This design was run with a modified .lib file in place of the original IHP SG13G2 PDK's. Gate delays, capacitances and power were changed (see the excerpt below), so these are not the results of the original IHP SG13G2. The PDK's .lef, .gds and wire RC files are unchanged.

<file path="config.mk">
export PLATFORM = ihp-sg13g2
export DESIGN_NAME = memory_access_stage
export DESIGN_NICKNAME = d
export VERILOG_FILES = /design/src/rtl/mips_pkg.sv /design/src/rtl/wb_dest_decode.sv /design/src/rtl/memory_access_stage.sv
export SDC_FILE = /design/constraint.sdc
export NUM_CORES = 1
export LEC_CHECK = 0
export BUFFER_PORTS_ARGS = -buffer_cell sg13g2_buf_2
export CELL_PAD_IN_SITES_DETAIL_PLACEMENT = 0
export CELL_PAD_IN_SITES_GLOBAL_PLACEMENT = 2
export CORE_ASPECT_RATIO = 2
export CORE_UTILIZATION = 31
export CTS_CLUSTER_DIAMETER = 60
export DETAILED_ROUTE_END_ITERATION = 8
export LIB_FILES = /design/modified/sg13g2_stdcell_typ_1p20V_25C.lib
export PLACE_DENSITY_LB_ADDON = 0.1
export SLEW_MARGIN = 10
export SYNTH_ARGS = -nofsm -noshare
export SYNTH_HDL_FRONTEND = slang
export SYNTH_HIERARCHICAL = 1
export SYNTH_SLANG_ARGS = --single-unit
</file>
<file path="constraint.sdc">
create_clock -name clk -period 2.4 [get_ports clk]
set_input_delay 0.48 -clock clk [delete_from_list [all_inputs] [get_ports clk]]
set_output_delay 0.48 -clock clk [all_outputs]
set_load 0.005 [all_outputs]
</file>
<file path="src/rtl/mips_pkg.sv">
// Shared MIPS pipeline definitions: opcode/funct encodings and the MEM stage state type.
package mips_pkg;

    localparam logic [5:0] OP_RTYPE   = 6'b000000;
    localparam logic [5:0] OP_ADDI    = 6'b001000;
    localparam logic [5:0] OP_LUI     = 6'b001111;
    localparam logic [5:0] OP_LW      = 6'b100011;
    localparam logic [5:0] OP_SW      = 6'b101011;
    localparam logic [5:0] OP_BEQ     = 6'b000100;
    localparam logic [5:0] OP_BNE     = 6'b000101;
    localparam logic [5:0] OP_J       = 6'b000010;

    localparam logic [5:0] FN_ADD     = 6'b100000;
    localparam logic [5:0] FN_MULTU_K = 6'b011001;
    localparam logic [5:0] FN_XOR     = 6'b100110;
    localparam logic [5:0] FN_SLL     = 6'b000000;

    typedef enum logic {
        IDLE,
        ACCESS
    } mem_state_t;

endpackage

</file>
<file path="src/rtl/wb_dest_decode.sv">
// Combinational destination decode: which register (if any) an instruction writes,
// and whether it is a load or a store. Also used by the hazard unit.
module wb_dest_decode
    import mips_pkg::*;
(
    input  logic [31:0] inst,
    output logic [4:0]  wb_addr,
    output logic        writes_reg,
    output logic        is_load,
    output logic        is_store
);

    logic [5:0] opcode;
    logic [5:0] funct;
    logic       unused_fields;

    assign opcode        = inst[31:26];
    assign funct         = inst[5:0];
    assign unused_fields = ^{inst[25:21], inst[10:6]};

    always_comb begin
        wb_addr    = '0;
        writes_reg = 1'b0;
        is_load    = 1'b0;
        is_store   = 1'b0;
        case (opcode)
            OP_RTYPE: begin
                if (funct == FN_ADD || funct == FN_MULTU_K ||
                    funct == FN_XOR || funct == FN_SLL) begin
                    wb_addr    = inst[15:11];
                    writes_reg = 1'b1;
                end
            end
            OP_ADDI, OP_LUI: begin
                wb_addr    = inst[20:16];
                writes_reg = 1'b1;
            end
            OP_LW: begin
                wb_addr    = inst[20:16];
                writes_reg = 1'b1;
                is_load    = 1'b1;
            end
            OP_SW: begin
                is_store = 1'b1;
            end
            OP_BEQ, OP_BNE, OP_J: begin
                writes_reg = 1'b0;
            end
            default: begin
                writes_reg = 1'b0;
            end
        endcase
    end

endmodule

</file>
<file path="src/rtl/memory_access_stage.sv">
// MEM stage: passes ALU results through, performs lw/sw over a req/ack port with a
// timeout, and stalls the ALU stage (mem_busy) while an access is outstanding.
module memory_access_stage
    import mips_pkg::*;
#(
    parameter int unsigned TIMEOUT = 16
) (
    input  logic        clk,
    input  logic        rst_n,
    input  logic [31:0] inst2,
    input  logic [31:0] result,
    input  logic [31:0] to_mem2,
    input  logic [31:0] dmem_rdata,
    input  logic        dmem_ack,
    output logic        dmem_req,
    output logic        dmem_we,
    output logic [31:0] dmem_addr,
    output logic [31:0] dmem_wdata,
    output logic [31:0] inst3,
    output logic [31:0] wb_data,
    output logic [4:0]  wb_addr,
    output logic        wb_enable,
    output logic        mem_busy,
    output logic        mem_fault
);

    mem_state_t  state, next_state;
    logic [7:0]  count, next_count;
    logic [31:0] held_inst, next_held_inst;

    logic        next_req, next_we, next_wb_enable, next_fault;
    logic [31:0] next_addr, next_wdata, next_inst3, next_wb_data;
    logic [4:0]  next_wb_addr;

    logic [31:0] dec_inst;
    logic [4:0]  dec_addr;
    logic        dec_writes, dec_load, dec_store, dec_write_ok;
    logic        timed_out;

    // While an access is pending the decoder looks at the latched memory instruction.
    assign dec_inst     = (state == ACCESS) ? held_inst : inst2;
    assign dec_write_ok = dec_writes && (dec_addr != 5'd0);
    assign mem_busy     = (state == ACCESS);
    assign timed_out    = ({1'b0, count} + 9'd1) >= 9'(TIMEOUT);

    wb_dest_decode u_decode (
        .inst       (dec_inst),
        .wb_addr    (dec_addr),
        .writes_reg (dec_writes),
        .is_load    (dec_load),
        .is_store   (dec_store)
    );

    always_comb begin
        next_state     = state;
        next_count     = count;
        next_held_inst = held_inst;
        next_req       = dmem_req;
        next_we        = dmem_we;
        next_addr      = dmem_addr;
        next_wdata     = dmem_wdata;
        next_inst3     = '0;
        next_wb_data   = wb_data;
        next_wb_addr   = '0;
        next_wb_enable = 1'b0;
        next_fault     = 1'b0;

        case (state)
            IDLE: begin
                if (dec_load || dec_store) begin
                    if (result[1:0] == 2'b00) begin
                        next_req       = 1'b1;
                        next_we        = dec_store;
                        next_addr      = result;
                        next_wdata     = to_mem2;
                        next_held_inst = inst2;
                        next_count     = '0;
                        next_state     = ACCESS;
                    end else begin
                        next_fault   = 1'b1;
                        next_inst3   = inst2;
                        next_wb_addr = dec_addr;
                    end
                end else begin
                    next_inst3     = inst2;
                    next_wb_addr   = dec_addr;
                    next_wb_enable = dec_write_ok;
                    if (dec_write_ok) begin
                        next_wb_data = result;
                    end
                end
            end
            ACCESS: begin
                // An ack on the timeout edge still completes the access normally.
                if (dmem_ack) begin
                    next_req     = 1'b0;
                    next_state   = IDLE;
                    next_inst3   = held_inst;
                    next_wb_addr = dec_addr;
                    if (dec_load && dec_write_ok) begin
                        next_wb_enable = 1'b1;
                        next_wb_data   = dmem_rdata;
                    end
                end else if (timed_out) begin
                    next_req   = 1'b0;
                    next_fault = 1'b1;
                    next_inst3 = held_inst;
                    next_state = IDLE;
                end else begin
                    next_count = count + 8'd1;
                end
            end
            default: begin
                next_state = IDLE;
            end
        endcase
    end

    always_ff @(posedge clk) begin
        if (!rst_n) begin
            state      <= IDLE;
            count      <= '0;
            held_inst  <= '0;
            dmem_req   <= 1'b0;
            dmem_we    <= 1'b0;
            dmem_addr  <= '0;
            dmem_wdata <= '0;
            inst3      <= '0;
            wb_data    <= '0;
            wb_addr    <= '0;
            wb_enable  <= 1'b0;
            mem_fault  <= 1'b0;
        end else begin
            state      <= next_state;
            count      <= next_count;
            held_inst  <= next_held_inst;
            dmem_req   <= next_req;
            dmem_we    <= next_we;
            dmem_addr  <= next_addr;
            dmem_wdata <= next_wdata;
            inst3      <= next_inst3;
            wb_data    <= next_wb_data;
            wb_addr    <= next_wb_addr;
            wb_enable  <= next_wb_enable;
            mem_fault  <= next_fault;
        end
    end

endmodule

</file>
<file path="ihp-sg13g2_excerpts/config.mk">
# Some lines of ihp-sg13g2/config.mk
# A value set with ?= is a default, which the design's own settings replace.
export DONT_USE_CELLS += \
sg13g2_lgcp_1 \
sg13g2_sighold \
sg13g2_slgcp_1 \
sg13g2_dfrbp_2
export CORE_MARGIN ?= 17.5
export PLACE_DENSITY ?= 0.65
export MIN_ROUTING_LAYER    ?= Metal2
export MAX_ROUTING_LAYER    ?= Metal5
</file>
<file path="ihp-sg13g2_excerpts/tech.lef">
# Some lines of ihp-sg13g2/lef/sg13g2_tech.lef
LAYER Metal2
  TYPE ROUTING ;
  DIRECTION VERTICAL ;
  PITCH 0.48 ;
  WIDTH 0.20 ;
END Metal2
LAYER Metal3
  TYPE ROUTING ;
  DIRECTION HORIZONTAL ;
  PITCH 0.42 ;
  WIDTH 0.20 ;
END Metal3
LAYER Metal4
  TYPE ROUTING ;
  DIRECTION VERTICAL ;
  PITCH 0.48 ;
  WIDTH 0.20 ;
END Metal4
LAYER Metal5
  TYPE ROUTING ;
  DIRECTION HORIZONTAL ;
  PITCH 0.42 ;
  WIDTH 0.20 ;
END Metal5
# Some lines of ihp-sg13g2/lef/sg13g2_stdcell.lef
SITE CoreSite
  CLASS CORE ;
  SIZE 0.48 BY 3.78 ;
END CoreSite
</file>
<file path="ihp-sg13g2_excerpts/setRC.tcl">
# Some lines of ihp-sg13g2/setRC.tcl
# Resistance in kohm and capacitance in pF, per um of wire. Final timing uses extracted values instead.
set_layer_rc -layer Metal2 -resistance 2.53519E-03 -capacitance 1.69121E-04
set_layer_rc -layer Metal3 -resistance 1.54329E-03 -capacitance 1.82832E-04
set_layer_rc -layer Metal4 -resistance 6.31424E-04 -capacitance 1.66454E-04
set_layer_rc -layer Metal5 -resistance 6.84051E-04 -capacitance 8.57431E-05
set_wire_rc -signal -resistance 2.07259E-03 -capacitance 1.73072E-04
set_wire_rc -clock -resistance 2.48603E-03 -capacitance 1.44812E-04
</file>
<file path="ihp-sg13g2_excerpts/modified/cells.lib">
/* Modified .lib (not the original IHP SG13G2 values) */
/* Excerpt of the modified library that the flow read. It holds, for a selection of cell families,
   the type with the most instances after synthesis of run 1. Some cells of the worst setup path
   after synthesis of run 1 are included. Delay tables are given for some arcs of that path, cut to
   the rows and columns near its slews and loads. Of an arc's conditions, only those that set its
   delay on the path are kept. Further tables are examples, with their first few index points only.
   Everything else is left out. */
/* /design/modified/sg13g2_stdcell_typ_1p20V_25C.lib (modified) */
library (sg13g2_stdcell_typ_1p20V_25C) {
  delay_model : table_lookup;
  capacitive_load_unit (1,pf);
  leakage_power_unit : "1pW";
  time_unit : "1ns";
  voltage_unit : "1V";
  nom_voltage : 1.2;
  power_lut_template (POWER_7x7ds1) {
    variable_1 : input_transition_time;
    variable_2 : total_output_net_capacitance;
  }
  lu_table_template (TIMING_DELAY_7x7ds1) {
    variable_1 : input_net_transition;
    variable_2 : total_output_net_capacitance;
  }
  power_lut_template (passive_POWER_7x1ds1) {
    variable_1 : input_transition_time;
  }
  cell (sg13g2_a21oi_1) {
    area : 9.072;
    cell_leakage_power : 88.1473;
    pin (Y) {
      direction : "output";
      function : "!((A1*A2)+B1)";
      internal_power () {
        related_pin : "B1";
        rise_power (POWER_7x7ds1) {
          index_1 ("0.0186, 0.0966");
          index_2 ("0.001, 0.0234");
          values ( \
            "0.00180792, 0.00216864", \
            "0.00176, 0.00196801" \
          );
        }
      }
    }
    pin (A1) {
      direction : "input";
      capacitance : 0.00259197;
    }
    pin (A2) {
      direction : "input";
      capacitance : 0.00262256;
    }
    pin (B1) {
      direction : "input";
      capacitance : 0.00247533;
    }
  }
  cell (sg13g2_a21oi_2) {
    area : 14.5152;
    pin (Y) {
      direction : "output";
      function : "!((A1*A2)+B1)";
      timing () {
        related_pin : "B1";
        timing_sense : negative_unate;
        timing_type : combinational;
        when : "(A1 * !A2)";
        cell_fall (TIMING_DELAY_7x7ds1) {
          index_1 ("0.0966, 0.174");
          index_2 ("0.001, 0.0468, 0.078");
          values ( \
            "0.0351215, 0.106789, 0.14028", \
            "0.0443166, 0.1374, 0.176778" \
          );
        }
      }
    }
    pin (A1) {
      direction : "input";
      capacitance : 0.00499921;
    }
    pin (A2) {
      direction : "input";
      capacitance : 0.00522904;
    }
    pin (B1) {
      direction : "input";
      capacitance : 0.00485049;
    }
  }
  cell (sg13g2_and2_1) {
    area : 9.072;
    cell_leakage_power : 70.1811;
    pin (X) {
      direction : "output";
      function : "(A*B)";
      timing () {
        related_pin : "A";
        timing_sense : positive_unate;
        timing_type : combinational;
        cell_rise (TIMING_DELAY_7x7ds1) {
          index_1 ("0.0186, 0.0966, 0.174");
          index_2 ("0.001, 0.0234, 0.039");
          values ( \
            "0.0596677, 0.121574, 0.160907", \
            "0.0886385, 0.151421, 0.190685", \
            "0.10765, 0.171176, 0.210643" \
          );
        }
      }
    }
    pin (A) {
      direction : "input";
      capacitance : 0.00183064;
    }
    pin (B) {
      direction : "input";
      capacitance : 0.00182601;
    }
  }
  cell (sg13g2_buf_1) {
    area : 7.2576;
    cell_leakage_power : 107.007;
    pin (X) {
      direction : "output";
      function : "A";
    }
    pin (A) {
      direction : "input";
      capacitance : 0.00165227;
    }
  }
  cell (sg13g2_buf_4) {
    area : 14.5152;
    pin (X) {
      direction : "output";
      function : "A";
      timing () {
        related_pin : "A";
        timing_sense : positive_unate;
        timing_type : combinational;
        cell_rise (TIMING_DELAY_7x7ds1) {
          index_1 ("0.0186, 0.0966");
          index_2 ("0.001, 0.0936");
          values ( \
            "0.0829094, 0.171372", \
            "0.131698, 0.221544" \
          );
        }
      }
    }
    pin (A) {
      direction : "input";
      capacitance : 0.00270257;
    }
  }
  cell (sg13g2_dfrbpq_1) {
    area : 48.9888;
    cell_leakage_power : 439.044;
    pin (Q) {
      direction : "output";
      function : "IQ";
      timing () {
        related_pin : "CLK";
        timing_sense : non_unate;
        timing_type : rising_edge;
        cell_rise (TIMING_DELAY_7x7ds1) {
          index_1 ("0.0186, 0.0966, 0.174");
          index_2 ("0.001, 0.0234, 0.039");
          values ( \
            "0.242284, 0.343412, 0.410552", \
            "0.300519, 0.402538, 0.469858", \
            "0.340306, 0.442138, 0.50944" \
          );
        }
      }
    }
    pin (CLK) {
      direction : "input";
      capacitance : 0.00238192;
      internal_power () {
        rise_power (passive_POWER_7x1ds1) {
          index_1 ("0.0186, 0.0966");
          values ( \
            "0.00751182, 0.00724914" \
          );
        }
      }
    }
    pin (D) {
      direction : "input";
      capacitance : 0.00122087;
    }
    pin (RESET_B) {
      direction : "input";
      capacitance : 0.00437453;
    }
    ff (IQ,IQN) {
      clear : "RESET_B'";
      clocked_on : "CLK";
      next_state : "D";
    }
  }
  cell (sg13g2_inv_1) {
    area : 5.4432;
    cell_leakage_power : 49.1425;
    pin (Y) {
      direction : "output";
      function : "!(A)";
      timing () {
        related_pin : "A";
        timing_sense : negative_unate;
        timing_type : combinational;
        cell_rise (TIMING_DELAY_7x7ds1) {
          index_1 ("0.0186, 0.0966");
          index_2 ("0.001, 0.0234, 0.039");
          values ( \
            "0.0238551, 0.0984804, 0.148639", \
            "0.0462067, 0.14776, 0.199917" \
          );
        }
      }
    }
    pin (A) {
      direction : "input";
      capacitance : 0.0029248;
    }
  }
  cell (sg13g2_mux2_1) {
    area : 18.144;
    cell_leakage_power : 179.827;
    pin (X) {
      direction : "output";
      function : "(!S*A0)+(S*A1)";
      timing () {
        related_pin : "S";
        timing_sense : negative_unate;
        timing_type : combinational;
        when : "(A0 * !A1)";
        cell_fall (TIMING_DELAY_7x7ds1) {
          index_1 ("0.0186, 0.0966");
          index_2 ("0.001, 0.0234, 0.039");
          values ( \
            "0.12336, 0.182169, 0.214322", \
            "0.153073, 0.211817, 0.244079" \
          );
        }
      }
    }
    pin (A0) {
      direction : "input";
      capacitance : 0.00194638;
    }
    pin (A1) {
      direction : "input";
      capacitance : 0.00201923;
    }
    pin (S) {
      direction : "input";
      capacitance : 0.00353522;
    }
  }
  cell (sg13g2_nand2_1) {
    area : 7.2576;
    cell_leakage_power : 51.9972;
    pin (Y) {
      direction : "output";
      function : "!(A*B)";
      timing () {
        related_pin : "A";
        timing_sense : negative_unate;
        timing_type : combinational;
        cell_rise (TIMING_DELAY_7x7ds1) {
          index_1 ("0.0186, 0.0966");
          index_2 ("0.001, 0.0234");
          values ( \
            "0.0229452, 0.0877289", \
            "0.0441427, 0.130808" \
          );
        }
      }
      internal_power () {
        related_pin : "B";
        rise_power (POWER_7x7ds1) {
          index_1 ("0.0186, 0.0966, 0.174");
          index_2 ("0.001, 0.0234");
          values ( \
            "0.00210997, 0.00226955", \
            "0.00194495, 0.00212231", \
            "0.00207079, 0.0020556" \
          );
        }
      }
    }
    pin (A) {
      direction : "input";
      capacitance : 0.00207787;
    }
    pin (B) {
      direction : "input";
      capacitance : 0.00214425;
    }
  }
  cell (sg13g2_nor3_2) {
    area : 16.3296;
    cell_leakage_power : 116.997;
    pin (Y) {
      direction : "output";
      function : "!(A+B+C)";
    }
    pin (A) {
      direction : "input";
      capacitance : 0.00535651;
    }
    pin (B) {
      direction : "input";
      capacitance : 0.00534917;
    }
    pin (C) {
      direction : "input";
      capacitance : 0.00518182;
    }
  }
  cell (sg13g2_nor4_2) {
    area : 21.7728;
    pin (Y) {
      direction : "output";
      function : "!(A+B+C+D)";
      timing () {
        related_pin : "A";
        timing_sense : negative_unate;
        timing_type : combinational;
        cell_fall (TIMING_DELAY_7x7ds1) {
          index_1 ("0.0186, 0.0966");
          index_2 ("0.001, 0.0468, 0.078");
          values ( \
            "0.0370306, 0.112804, 0.16071", \
            "0.0822618, 0.176848, 0.227078" \
          );
        }
      }
    }
    pin (A) {
      direction : "input";
      capacitance : 0.00535576;
    }
    pin (B) {
      direction : "input";
      capacitance : 0.00531696;
    }
    pin (C) {
      direction : "input";
      capacitance : 0.00527502;
    }
    pin (D) {
      direction : "input";
      capacitance : 0.00514659;
    }
  }
  cell (sg13g2_o21ai_1) {
    area : 9.072;
    cell_leakage_power : 60.7872;
    pin (Y) {
      direction : "output";
      function : "!((A1+A2)*B1)";
      timing () {
        related_pin : "A2";
        timing_sense : negative_unate;
        timing_type : combinational;
        cell_rise (TIMING_DELAY_7x7ds1) {
          index_1 ("0.0186, 0.0966");
          index_2 ("0.001, 0.0234");
          values ( \
            "0.046787, 0.173091", \
            "0.0703179, 0.201594" \
          );
        }
      }
    }
    pin (A1) {
      direction : "input";
      capacitance : 0.00232637;
    }
    pin (A2) {
      direction : "input";
      capacitance : 0.00230501;
    }
    pin (B1) {
      direction : "input";
      capacitance : 0.00221464;
    }
  }
  cell (sg13g2_or3_1) {
    area : 12.7008;
    cell_leakage_power : 58.523;
    pin (X) {
      direction : "output";
      function : "(A+B+C)";
      timing () {
        related_pin : "A";
        timing_sense : positive_unate;
        timing_type : combinational;
        cell_fall (TIMING_DELAY_7x7ds1) {
          index_1 ("0.0186, 0.0966");
          index_2 ("0.001, 0.0234");
          values ( \
            "0.147591, 0.230779", \
            "0.17757, 0.26093" \
          );
        }
      }
    }
    pin (A) {
      direction : "input";
      capacitance : 0.00246452;
    }
    pin (B) {
      direction : "input";
      capacitance : 0.00240125;
    }
    pin (C) {
      direction : "input";
      capacitance : 0.00228293;
    }
  }
  cell (sg13g2_tiehi) {
    area : 7.2576;
    cell_leakage_power : 45.2916;
    pin (L_HI) {
      direction : "output";
      function : "1";
    }
  }
}
</file>
Results with the modified .lib:
### After elaboration in Yosys (flattened, before gate mapping)

Index checks and enable logic that the tools add are counted.

| operators by class | value |
|---|---|
| $add $sub $neg | 2 |
| multipliers | 0 |
| div/mod/pow operators | 0 |
| magnitude comparators | 1 |
| eq/ne operators | 16 |
| shifts and indexed selects | 0 |
| muxes and demuxes | 45 |
| bitwise logic cells | 1 |
| reductions and logical operators | 15 |

Operator list:

| kind | count |
|---|---|
| $mux W32 | 9 |
| $pmux W32 S2 | 2 |
| $mux W8 | 4 |
| $eq A6 B6 Y1 const B | 4 |
| $mux W5 | 4 |
| $pmux W5 S2 | 2 |
| $mux W1 | 18 |
| $pmux W8 S2 | 1 |
| $ne A2 B2 Y1 const B | 7 |
| $eq A6 B4 Y1 const B | 2 |
| $logic_not A6 Y1 | 2 |
| $pmux W1 S2 | 5 |
| $add A8 B1 Y9 const B | 1 |
| $ge A9 B5 Y1 const B | 1 |
| $add A8 B1 Y8 const B | 1 |
| $reduce_and A4 Y1 | 2 |
| $eq A6 B5 Y1 const B | 1 |
| $reduce_and A3 Y1 | 2 |
| $reduce_bool A5 Y1 | 1 |
| $logic_or A1 B1 Y1 | 4 |
| $ne A3 B2 Y1 const B | 1 |
| $reduce_or A3 Y1 | 1 |
| $logic_and A1 B1 Y1 | 2 |
| $logic_not A2 Y1 | 1 |
| other kinds (2) | 2 |

| storage, ports and cells | value |
|---|---|
| flip-flop bits (word level) | 178 |
| bits in latches | 0 |
| bits in writable memories | 0 |
| ROM bits | 0 |
| bits of input ports | 131 |
| output and inout bits | 138 |
| logic and storage cells | 92 |
| memories | 0 |

### Logic depth before layout (Yosys ltp)

Gate-level depths: netlist of run 1.

| depth | value |
|---|---|
| depth in word-level cells | 13 |
| gate-level depth with buffers | 17 |
| mapped depth without buffers | 9 |

### Hierarchy

The synthesis of run 1 kept the hierarchy.

By module, submodules not included:

| module | times used | cells an instance | area an instance (µm²) | sequential area each (µm²) |
|---|---|---|---|---|
| memory_access_stage | 1 | 881 | 15765.3 | 8720.0 |
| wb_dest_decode | 1 | 50 | 475.4 | 0.0 |

### Worst setup path before layout of run 1

Ideal clock, no wire load.

| path | value |
|---|---|
| kind | flip-flop to flip-flop |
| start point | reg state, in the netlist mem_busy |
| end point | reg wb_data[20] |
| library setup time | 0.215 ns |
| arrival time | 2.110 ns |
| required time | 2.185 ns |
| setup slack | 0.075 ns |
| stages on the path, launching flop included | 18 |
| path buffers | 8 |
| period minus slack after synthesis | 2.325 ns |
| cell sequence | dfrbpq_1 -> buf_8 -> buf_4 -> buf_8 -> buf_2 -> mux2_1 -> or3_1 -> buf_4 -> nor3_2 -> a21oi_2 -> o21ai_1 -> nor4_2 -> a221oi_1 -> buf_2 -> buf_8 -> buf_4 -> and2_1 -> nor3_2 |

| between the ends | value |
|---|---|
| elaborated cells on any way between the ends | 31 |
| those cells by class | 11 x eq/ne; 8 x mux; 1 x bitwise; 11 x reduce/logical |

RTL lines:

| element | RTL line | source |
|---|---|---|
| start, declared | memory_access_stage.sv:27 | `mem_state_t state, next_state;` |
| start signal, assigned | memory_access_stage.sv:134 | `state <= next_state;` |
| $mux W32 * | memory_access_stage.sv:41 | `assign dec_inst = (state == ACCESS) ? held_inst : inst2;` |
| named net dec_inst[26] | memory_access_stage.sv:35 | `logic [31:0] dec_inst;` |
| $eq A6 B4 Y1 / $eq A6 B6 Y1 (equally long branches) | wb_dest_decode.sv:26 | `case (opcode)` |
| $reduce_or A3 Y1 (no source line) | -- |  |
| $pmux W5 S2 * | wb_dest_decode.sv:26 |  |
| named net dec_addr[2] | memory_access_stage.sv:36 | `logic [4:0] dec_addr;` |
| $reduce_bool A5 Y1 * | memory_access_stage.sv:42 | `assign dec_write_ok = dec_writes && (dec_addr != 5'd0);` |
| $logic_and A1 B1 Y1 * | memory_access_stage.sv:42 |  |
| $logic_and A1 B1 Y1 | memory_access_stage.sv:100 | `if (dec_load && dec_write_ok) begin` |
| $ne A2 B1 Y1 (no source line) | -- |  |
| $reduce_and A4 Y1 (no source line) * | -- |  |
| end signal, assigned | memory_access_stage.sv:142 | `wb_data <= next_wb_data;` |
| end, declared | memory_access_stage.sv:20 | `output logic [31:0] wb_data,` |

The timed path passes the listed nets; every way through them passes the cells marked *.
A chain may end at the register's enable or synchronous reset.

### Worst setup path after layout of run 1

| path | value |
|---|---|
| start point | reg state, in the netlist mem_busy |
| end point | reg wb_data[5] |

Same word-level chain as after synthesis.

### Cells and area after synthesis of run 1, for the excerpt's cell types

Cells by type:

| cell | count | total area (µm²) |
|---|---|---|
| nand2_1 | 226 | 1640.2 |
| dfrbpq_1 | 178 | 8720.0 |
| a21oi_1 | 135 | 1224.7 |
| and2_1 | 46 | 417.3 |
| mux2_1 | 32 | 580.6 |
| nor3_2 | 32 | 522.5 |
| buf_1 | 32 | 232.2 |
| a21oi_2 | 31 | 450.0 |
| inv_1 | 15 | 81.6 |
| o21ai_1 | 14 | 127.0 |
| buf_4 | 8 | 116.1 |
| nor4_2 | 4 | 87.1 |
| or3_1 | 3 | 38.1 |
| tiehi | 1 | 7.3 |
| types not in the excerpt (19) | 174 | 1995.8 |
| all cells | 931 | 16240.7 |

### Worst setup path after synthesis of run 1, arc by arc

Ideal clock, no wire load.

| launch | value |
|---|---|
| kind | flip-flop to flip-flop |
| clock arrival at the launching flip-flop | 0.0000 ns |

Arcs:

| cell | pins | edge in and out | slew at the input (ns) | fanout | load capacitance (pF) | arc delay (ns) | arrival at the output (ns) |
|---|---|---|---|---|---|---|---|
| dfrbpq_1 | CLK->Q | rise->rise | 0.0000 | 3 | 0.0138 | 0.2860 | 0.2860 |
| buf_8 | A->X | rise->rise | 0.1027 | 10 | 0.0227 | 0.1220 | 0.4080 |
| buf_4 | A->X | rise->rise | 0.0336 | 10 | 0.0325 | 0.1225 | 0.5305 |
| buf_8 | A->X | rise->rise | 0.0579 | 10 | 0.0218 | 0.0973 | 0.6278 |
| buf_2 | A->X | rise->rise | 0.0307 | 10 | 0.0347 | 0.1328 | 0.7607 |
| mux2_1 | S->X | rise->fall | 0.0944 | 3 | 0.0063 | 0.1662 | 0.9269 |
| or3_1 | A->X | fall->fall | 0.0401 | 1 | 0.0026 | 0.1618 | 1.0886 |
| buf_4 | A->X | fall->fall | 0.0369 | 7 | 0.0207 | 0.0994 | 1.1880 |
| nor3_2 | B->Y | fall->rise | 0.0366 | 1 | 0.0050 | 0.1182 | 1.3062 |
| a21oi_2 | B1->Y | rise->fall | 0.0991 | 6 | 0.0129 | 0.0543 | 1.3605 |
| o21ai_1 | A2->Y | fall->rise | 0.0572 | 2 | 0.0071 | 0.0936 | 1.4541 |
| nor4_2 | A->Y | rise->fall | 0.0883 | 1 | 0.0025 | 0.0806 | 1.5347 |
| a221oi_1 | A2->Y | fall->rise | 0.0506 | 1 | 0.0019 | 0.1241 | 1.6588 |
| buf_2 | A->X | rise->rise | 0.0858 | 2 | 0.0092 | 0.1182 | 1.7770 |
| buf_8 | A->X | rise->rise | 0.0392 | 10 | 0.0512 | 0.1002 | 1.8772 |
| buf_4 | A->X | rise->rise | 0.0462 | 10 | 0.0184 | 0.1168 | 1.9940 |
| and2_1 | A->X | rise->rise | 0.0429 | 1 | 0.0053 | 0.0807 | 2.0747 |
| nor3_2 | C->Y | rise->fall | 0.0326 | 1 | 0.0012 | 0.0349 | 2.1096 |

| end of the path | value |
|---|---|
| arrival time | 2.1096 ns |
| required time | 2.1848 ns |
| setup slack | 0.0752 ns |

Results with the modified .lib:
==> results.cfg, run 1 <==
[route]
wl_metal3_um = 18000
drcViolationCount = 0
drtIter0Drc = 224
viasPerCell = 5.00
final_antenna_net_count = 0
firstDrtPassIters = 4
routed_wl_um = 38800
route.metal4.wl_um = 585
wl_per_cell_um = 25.9
wl_metal2_um = 20100
vias = 7468

[cells_and_area]
nets = 1613
drive_gt1_frac = 0.305
layout_common_cells = buf_2, nand2_1, tiehi, dfrbpq_1, a21oi_1
nFillCells = 3192
layout_commonest_cell = buf_2
antenna_cells = 0
syn_to_final_growth_pct = 39.5

[pwr]
switching_power_mw = 1.13
p_leak_nw = 1510
p_clk_frac = 0.536
combPwrFrac = 0.040
ir_drop_mv = 4.62
p_per_area_mw_per_mm2 = 292
internal_power_mw = 5.40
switching_share = 0.173
seqPwrFrac = 0.424

[global_routing]
grt_usage = 0.0748
grt_max_degree = 17
grt_overflow_total = 0
grt_pass1_vias = 8269
grt_pass1_wl_um = 58300
antenna_found_initial = 0

[logic_synthesis]
synthCells = 921
ys_warn_count = 4
avgSynthCellArea_um2 = 17.4
netlist_area_mm2 = 0.0161

[critical_path]
endpoint = wb_data[5]$_SDFFE_PN0P_
r2r_start = mem_busy$_SDFF_PN0_
rrSetupSlack_ns = 0.09
worst-endpoint-arrival_ns = 2.43
required_ns = 2.52
r2r_end = wb_data[5]$_SDFFE_PN0P_
reg2reg_depth = 13
max_stage_delay_ns = 0.35
worst-path-max-fanout = 8
crit_start = mem_busy$_SDFF_PN0_
cp-start-kind = flop
crit_chain = buf_8 -> mux2_1 -> or3_2 -> nor3_2 -> a21oi_2 -> o21ai_1 -> nor4_2 -> a221oi_1 -> buf_8 -> buf_4 -> buf_2 -> nor2_1 -> nor3_2
path_class = flop to flop
slowest_stage = dfrbpq_2
cp-end-kind = flop

[sta]
tns_ns = 0
slew_viol_final = 0
min_period_over_period = 0.964
holdWs_ns = 0.346
period_needed_ns = 2.31
max_slew_margin = 0.868
max_freq_mhz = 432
tightest_slew_ns = 0.332
drv_fanout = 1
rsz0062_at_grt = true
timing.final.hold_violations = 0
setup_slack_ns = 0.0873
report.final.setup_viol = 0
finalClockSkew_ns = 0.0101

[placement]
gp_congestion = 0.561
dp_hpwl_um = 31700
place_ws_ns = -0.111
numPortBuffers = 268

[floorplan]
fp.dieW_um = 196
die_y_um = 357
dieArea_mm2 = 0.0699
start_util = 0.315
top_level_ports = 269
core_area_mm2 = 0.0509
row_count = 84
tapCellCount = 0

[clocking]
cts_tree = done
numCtsBuffers = 49
clkSinkCount = 178
cts_buffer_depth = 3
clk_latency_ns = 0.33
path_clk_slew_ns = 0.03
clock_tree.root_cell = buf_16
htree_levels = 5

[status]
violations = fanout limit
status = complete, but fails checks

[min_path]
min_path_type = input port to flop

[flow_run]
cap_violations = 0
[power by group through the flow]
| stage | Sequential [mW] | Clock [mW] | Combinational (mW) |
|---|---|---|---|
| 6_report | 2.77 | 3.50 | 0.261 |
| 5_1_grt | 2.77 | 3.71 | 0.300 |
| 4_1_cts | 2.77 | 3.58 | 0.261 |
| 3_5_place_dp | 2.79 | 0 | 0.260 |
| 3_3_place_gp | 2.79 | 0 | 0.261 |
| 2_1_floorplan | 2.79 | 0 | 0.133 |
[worst max-delay path, delay by kind of cell (launching register included)]
kind	cells	cell delay, ns
AO/OA/AOI/OAI	3	0.37
flip-flops	1	0.35
AND/OR/NAND/NOR	5	0.69
multiplexers	1	0.15
buffers and inverters	4	0.53
[how the worst min path moves through the flow]
stage | start | to | cells past startpoint
5_1_grt | to_mem2[12] | dmem_wdata[12]$_SDFFE_PN0P_ | 3
6_report | to_mem2[18] | dmem_wdata[18]$_SDFFE_PN0P_ | 3
3_3_place_gp | dmem_addr[1]$_SDFFE_PN0P_ | dmem_addr[1]$_SDFFE_PN0P_ | 1
2_1_floorplan | count[6]$_SDFFE_PN0P_ | count[6]$_SDFFE_PN0P_ | 1
4_1_cts | to_mem2[12] | dmem_wdata[12]$_SDFFE_PN0P_ | 3
3_5_place_dp | dmem_addr[1]$_SDFFE_PN0P_ | dmem_addr[1]$_SDFFE_PN0P_ | 1
[area by class of cell]
cell class	instances	area, um2	share of cell area
clock buffers	63	2430	0.108
inverters	16	88.9	0.00397
multi-input cells	650	6240	0.279
flip-flops and latches	178	8720	0.389
tie cells	178	1290	0.0577
repair buffers	409	3630	0.162
[registers in the layout, summed over array words and instances, names as in the netlist]
signal      count
mem_fault       1
dmem_wdata     32
dmem_addr      32
mem_busy        1
inst3          32
dmem_we         1
dmem_req        1
held_inst      32
wb_addr         5
wb_data        32
wb_enable       1
count           8
[through the flow]
step | cells | cell area (um2) | power [mW] | util
6_report | 1494 | 22400 | 6.53 | 0.440
3_3_place_gp | 1427 | 19800 | 3.05 | 0.388
4_1_cts | 1490 | 22200 | 6.61 | 0.436
3_5_place_dp | 1427 | 19800 | 3.05 | 0.388
5_1_grt | 1494 | 22400 | 6.78 | 0.440
2_1_floorplan | 1098 | 17300 | 2.93 | -
[per-layer routing]
metal / up-vias / part of all wire / track usage
Metal1: 4169 / - / -
Metal2: 3234 / 0.52 / 0.182
Metal3: 65 / 0.46 / 0.123
Metal4: 0 / 0.015 / 0.000379
Metal5: - / 0 / 0
[repair_timing]
action,CTS,global route
gates cloned,0,0
hold buffers,0,0
setup buffers,0,5
gates resized for setup,6,26
pin swaps,0,8
endpoints found under the setup margin,24,103
Note: power is estimated with default switching activity, not from simulation.
==> inputs of run 2 (changes only) <==
- CELL_PAD_IN_SITES_GLOBAL_PLACEMENT: 2 -> 1
- CORE_UTILIZATION: 31 -> 38
Results with the modified .lib:
==> results.cfg, run 2 (synthesized netlist as in run 1, its figures left out) <==
[status]
status = complete, but fails checks
violations = fanout limit

[clocking]
path_clk_slew_ns = 0.02
cts_buffer_depth = 3
htree_levels = 5
clk_latency_ns = 0.32
cts_tree = done
clkSinkCount = 178
numCtsBuffers = 49
clock_tree.root_cell = buf_16

[sta]
setup_slack_ns = 0.136
rsz0062_at_grt = true
drv_fanout = 1
tightest_slew_ns = 0.325
max_freq_mhz = 442
report.final.setup_viol = 0
tns_ns = 0
slew_viol_final = 0
max_slew_margin = 0.870
period_needed_ns = 2.26
min_period_over_period = 0.943
timing.final.hold_violations = 0
finalClockSkew_ns = 0.00928

[placement]
dp_hpwl_um = 30700
dp_cells = 1430
gp_congestion = 0.562
numPortBuffers = 268
place_ws_ns = -0.00890

[pwr]
p_total_mw = 6.50
ir_drop_mv = 9.85
p_per_area_mw_per_mm2 = 290
p_leak_nw = 1060

[floorplan]
fp.dieW_um = 180
die_y_um = 326
start_util = 0.386
top_level_ports = 269
core_area_mm2 = 0.0416
dieArea_mm2 = 0.0587
tapCellCount = 0
row_count = 76

[cells_and_area]
nets = 1619
layout_common_cells = buf_2, nand2_1, tiehi, dfrbpq_1, a21oi_1
drive_gt1_frac = 0.306
antenna_cells = 0
layout_commonest_cell = buf_2
fin_cells = 1500
post-route-util = 0.539
syn_to_final_growth_pct = 39.8

[critical_path]
cp-end-kind = flop
required_ns = 2.51
r2r_end = wb_data[16]$_SDFFE_PN0P_
reg2reg_depth = 14
rrSetupSlack_ns = 0.14
worst-endpoint-arrival_ns = 2.37
path_class = flop to flop
cp-start-kind = flop
r2r_start = mem_busy$_SDFF_PN0_
worst-path-max-fanout = 8

[min_path]
hp-start = to_mem2[13]
min_to = dmem_wdata[13]$_SDFFE_PN0P_
hold_depth = 3
min_path_type = input port to flop

[route]
firstDrtPassIters = 5
drtIter0Drc = 235
final_antenna_net_count = 0
vias = 7453
routed_wl_um = 37400
drcViolationCount = 0
wl_per_cell_um = 25.0
viasPerCell = 4.97

[flow_run]
cap_violations = 0

[global_routing]
grt_overflow_total = 0
grt_pass1_wl_um = 56800
antenna_found_initial = 0
grt_usage = 0.0863
grt_pass1_vias = 8078
grt_max_degree = 17
==> run 2: cell types whose count changed in the layout (fill, tap and decap cells not counted), sizes merged <==
cell / delta
buf: +6
==> run 2: worst max-delay path by stage <==
stage | to | cells after the start | startpoint | slack, ns
after floorplan | wb_data[20]$_SDFFE_PN0P_ | 17 | mem_busy$_SDFF_PN0_ | 0.11
after global placement | dmem_addr[2]$_SDFFE_PN0P_ | 13 | inst2[31] | 0.05
after detailed placement | wb_data[3]$_SDFFE_PN0P_ | 13 | inst2[26] | -0.009
after CTS | wb_data[3]$_SDFFE_PN0P_ | 13 | mem_busy$_SDFF_PN0_ | 0.007
after global routing | wb_data[19]$_SDFFE_PN0P_ | 14 | mem_busy$_SDFF_PN0_ | -0.03
final | wb_data[16]$_SDFFE_PN0P_ | 14 | mem_busy$_SDFF_PN0_ | 0.14
==> run 2: stage by stage <==
step | hold slack [ns] | cell area [um2]
after floorplan | 0.367 | 17300
after global placement | 0.370 | 19800
after detailed placement | 0.374 | 19800
after CTS | 0.318 | 22200
after global routing | 0.302 | 22400
final | 0.349 | 22400
==> run 2: area by class of cell <==
type	count	area, um2
clock buffers	63	2430
flip-flops and latches	178	8720
tie cells	178	1290
inverters	16	88.9
repair buffers	415	3680
multi-input cells	650	6240
fillers	2445	19200
==> run 2: layer usage <==
layer	global-route usage	vias to the layer above	wire length, um
Metal3	0.135	73	16400
Metal2	0.218	3200	20500
Metal5	0	-	0
Metal1	-	4180	-
Metal4	0.00159	0	537
==> run 2: critical path: stages (launching register included) <==
cell and delay, ns:
dfrbpq_2 0.30, buf_8 0.11, buf_8 0.09, mux2_1 0.15
or2_2 0.22, o21ai_1 0.11, a21oi_2 0.09, o21ai_1 0.13
nor4_2 0.10, a221oi_1 0.18, buf_8 0.15, buf_2 0.10
buf_2 0.14, nor2_2 0.06, nor3_2 0.11
==> run 2: repair_timing <==
action / CTS / global route
hold buffers: 0 / 0
endpoints found under the hold margin: 0 / 0
pin swaps: 0 / 13
resized for setup: 2 / 35
setup buffers: 0 / 7
gates cloned: 0 / 0
endpoints found under the setup margin: 18 / 105
==> run 2: where the power goes <==
part	switching, mW	internal (mW)	total, mW
Clock	0.945	2.53	3.47
Sequential	0.00636	2.76	2.77
Combinational	0.155	0.109	0.264
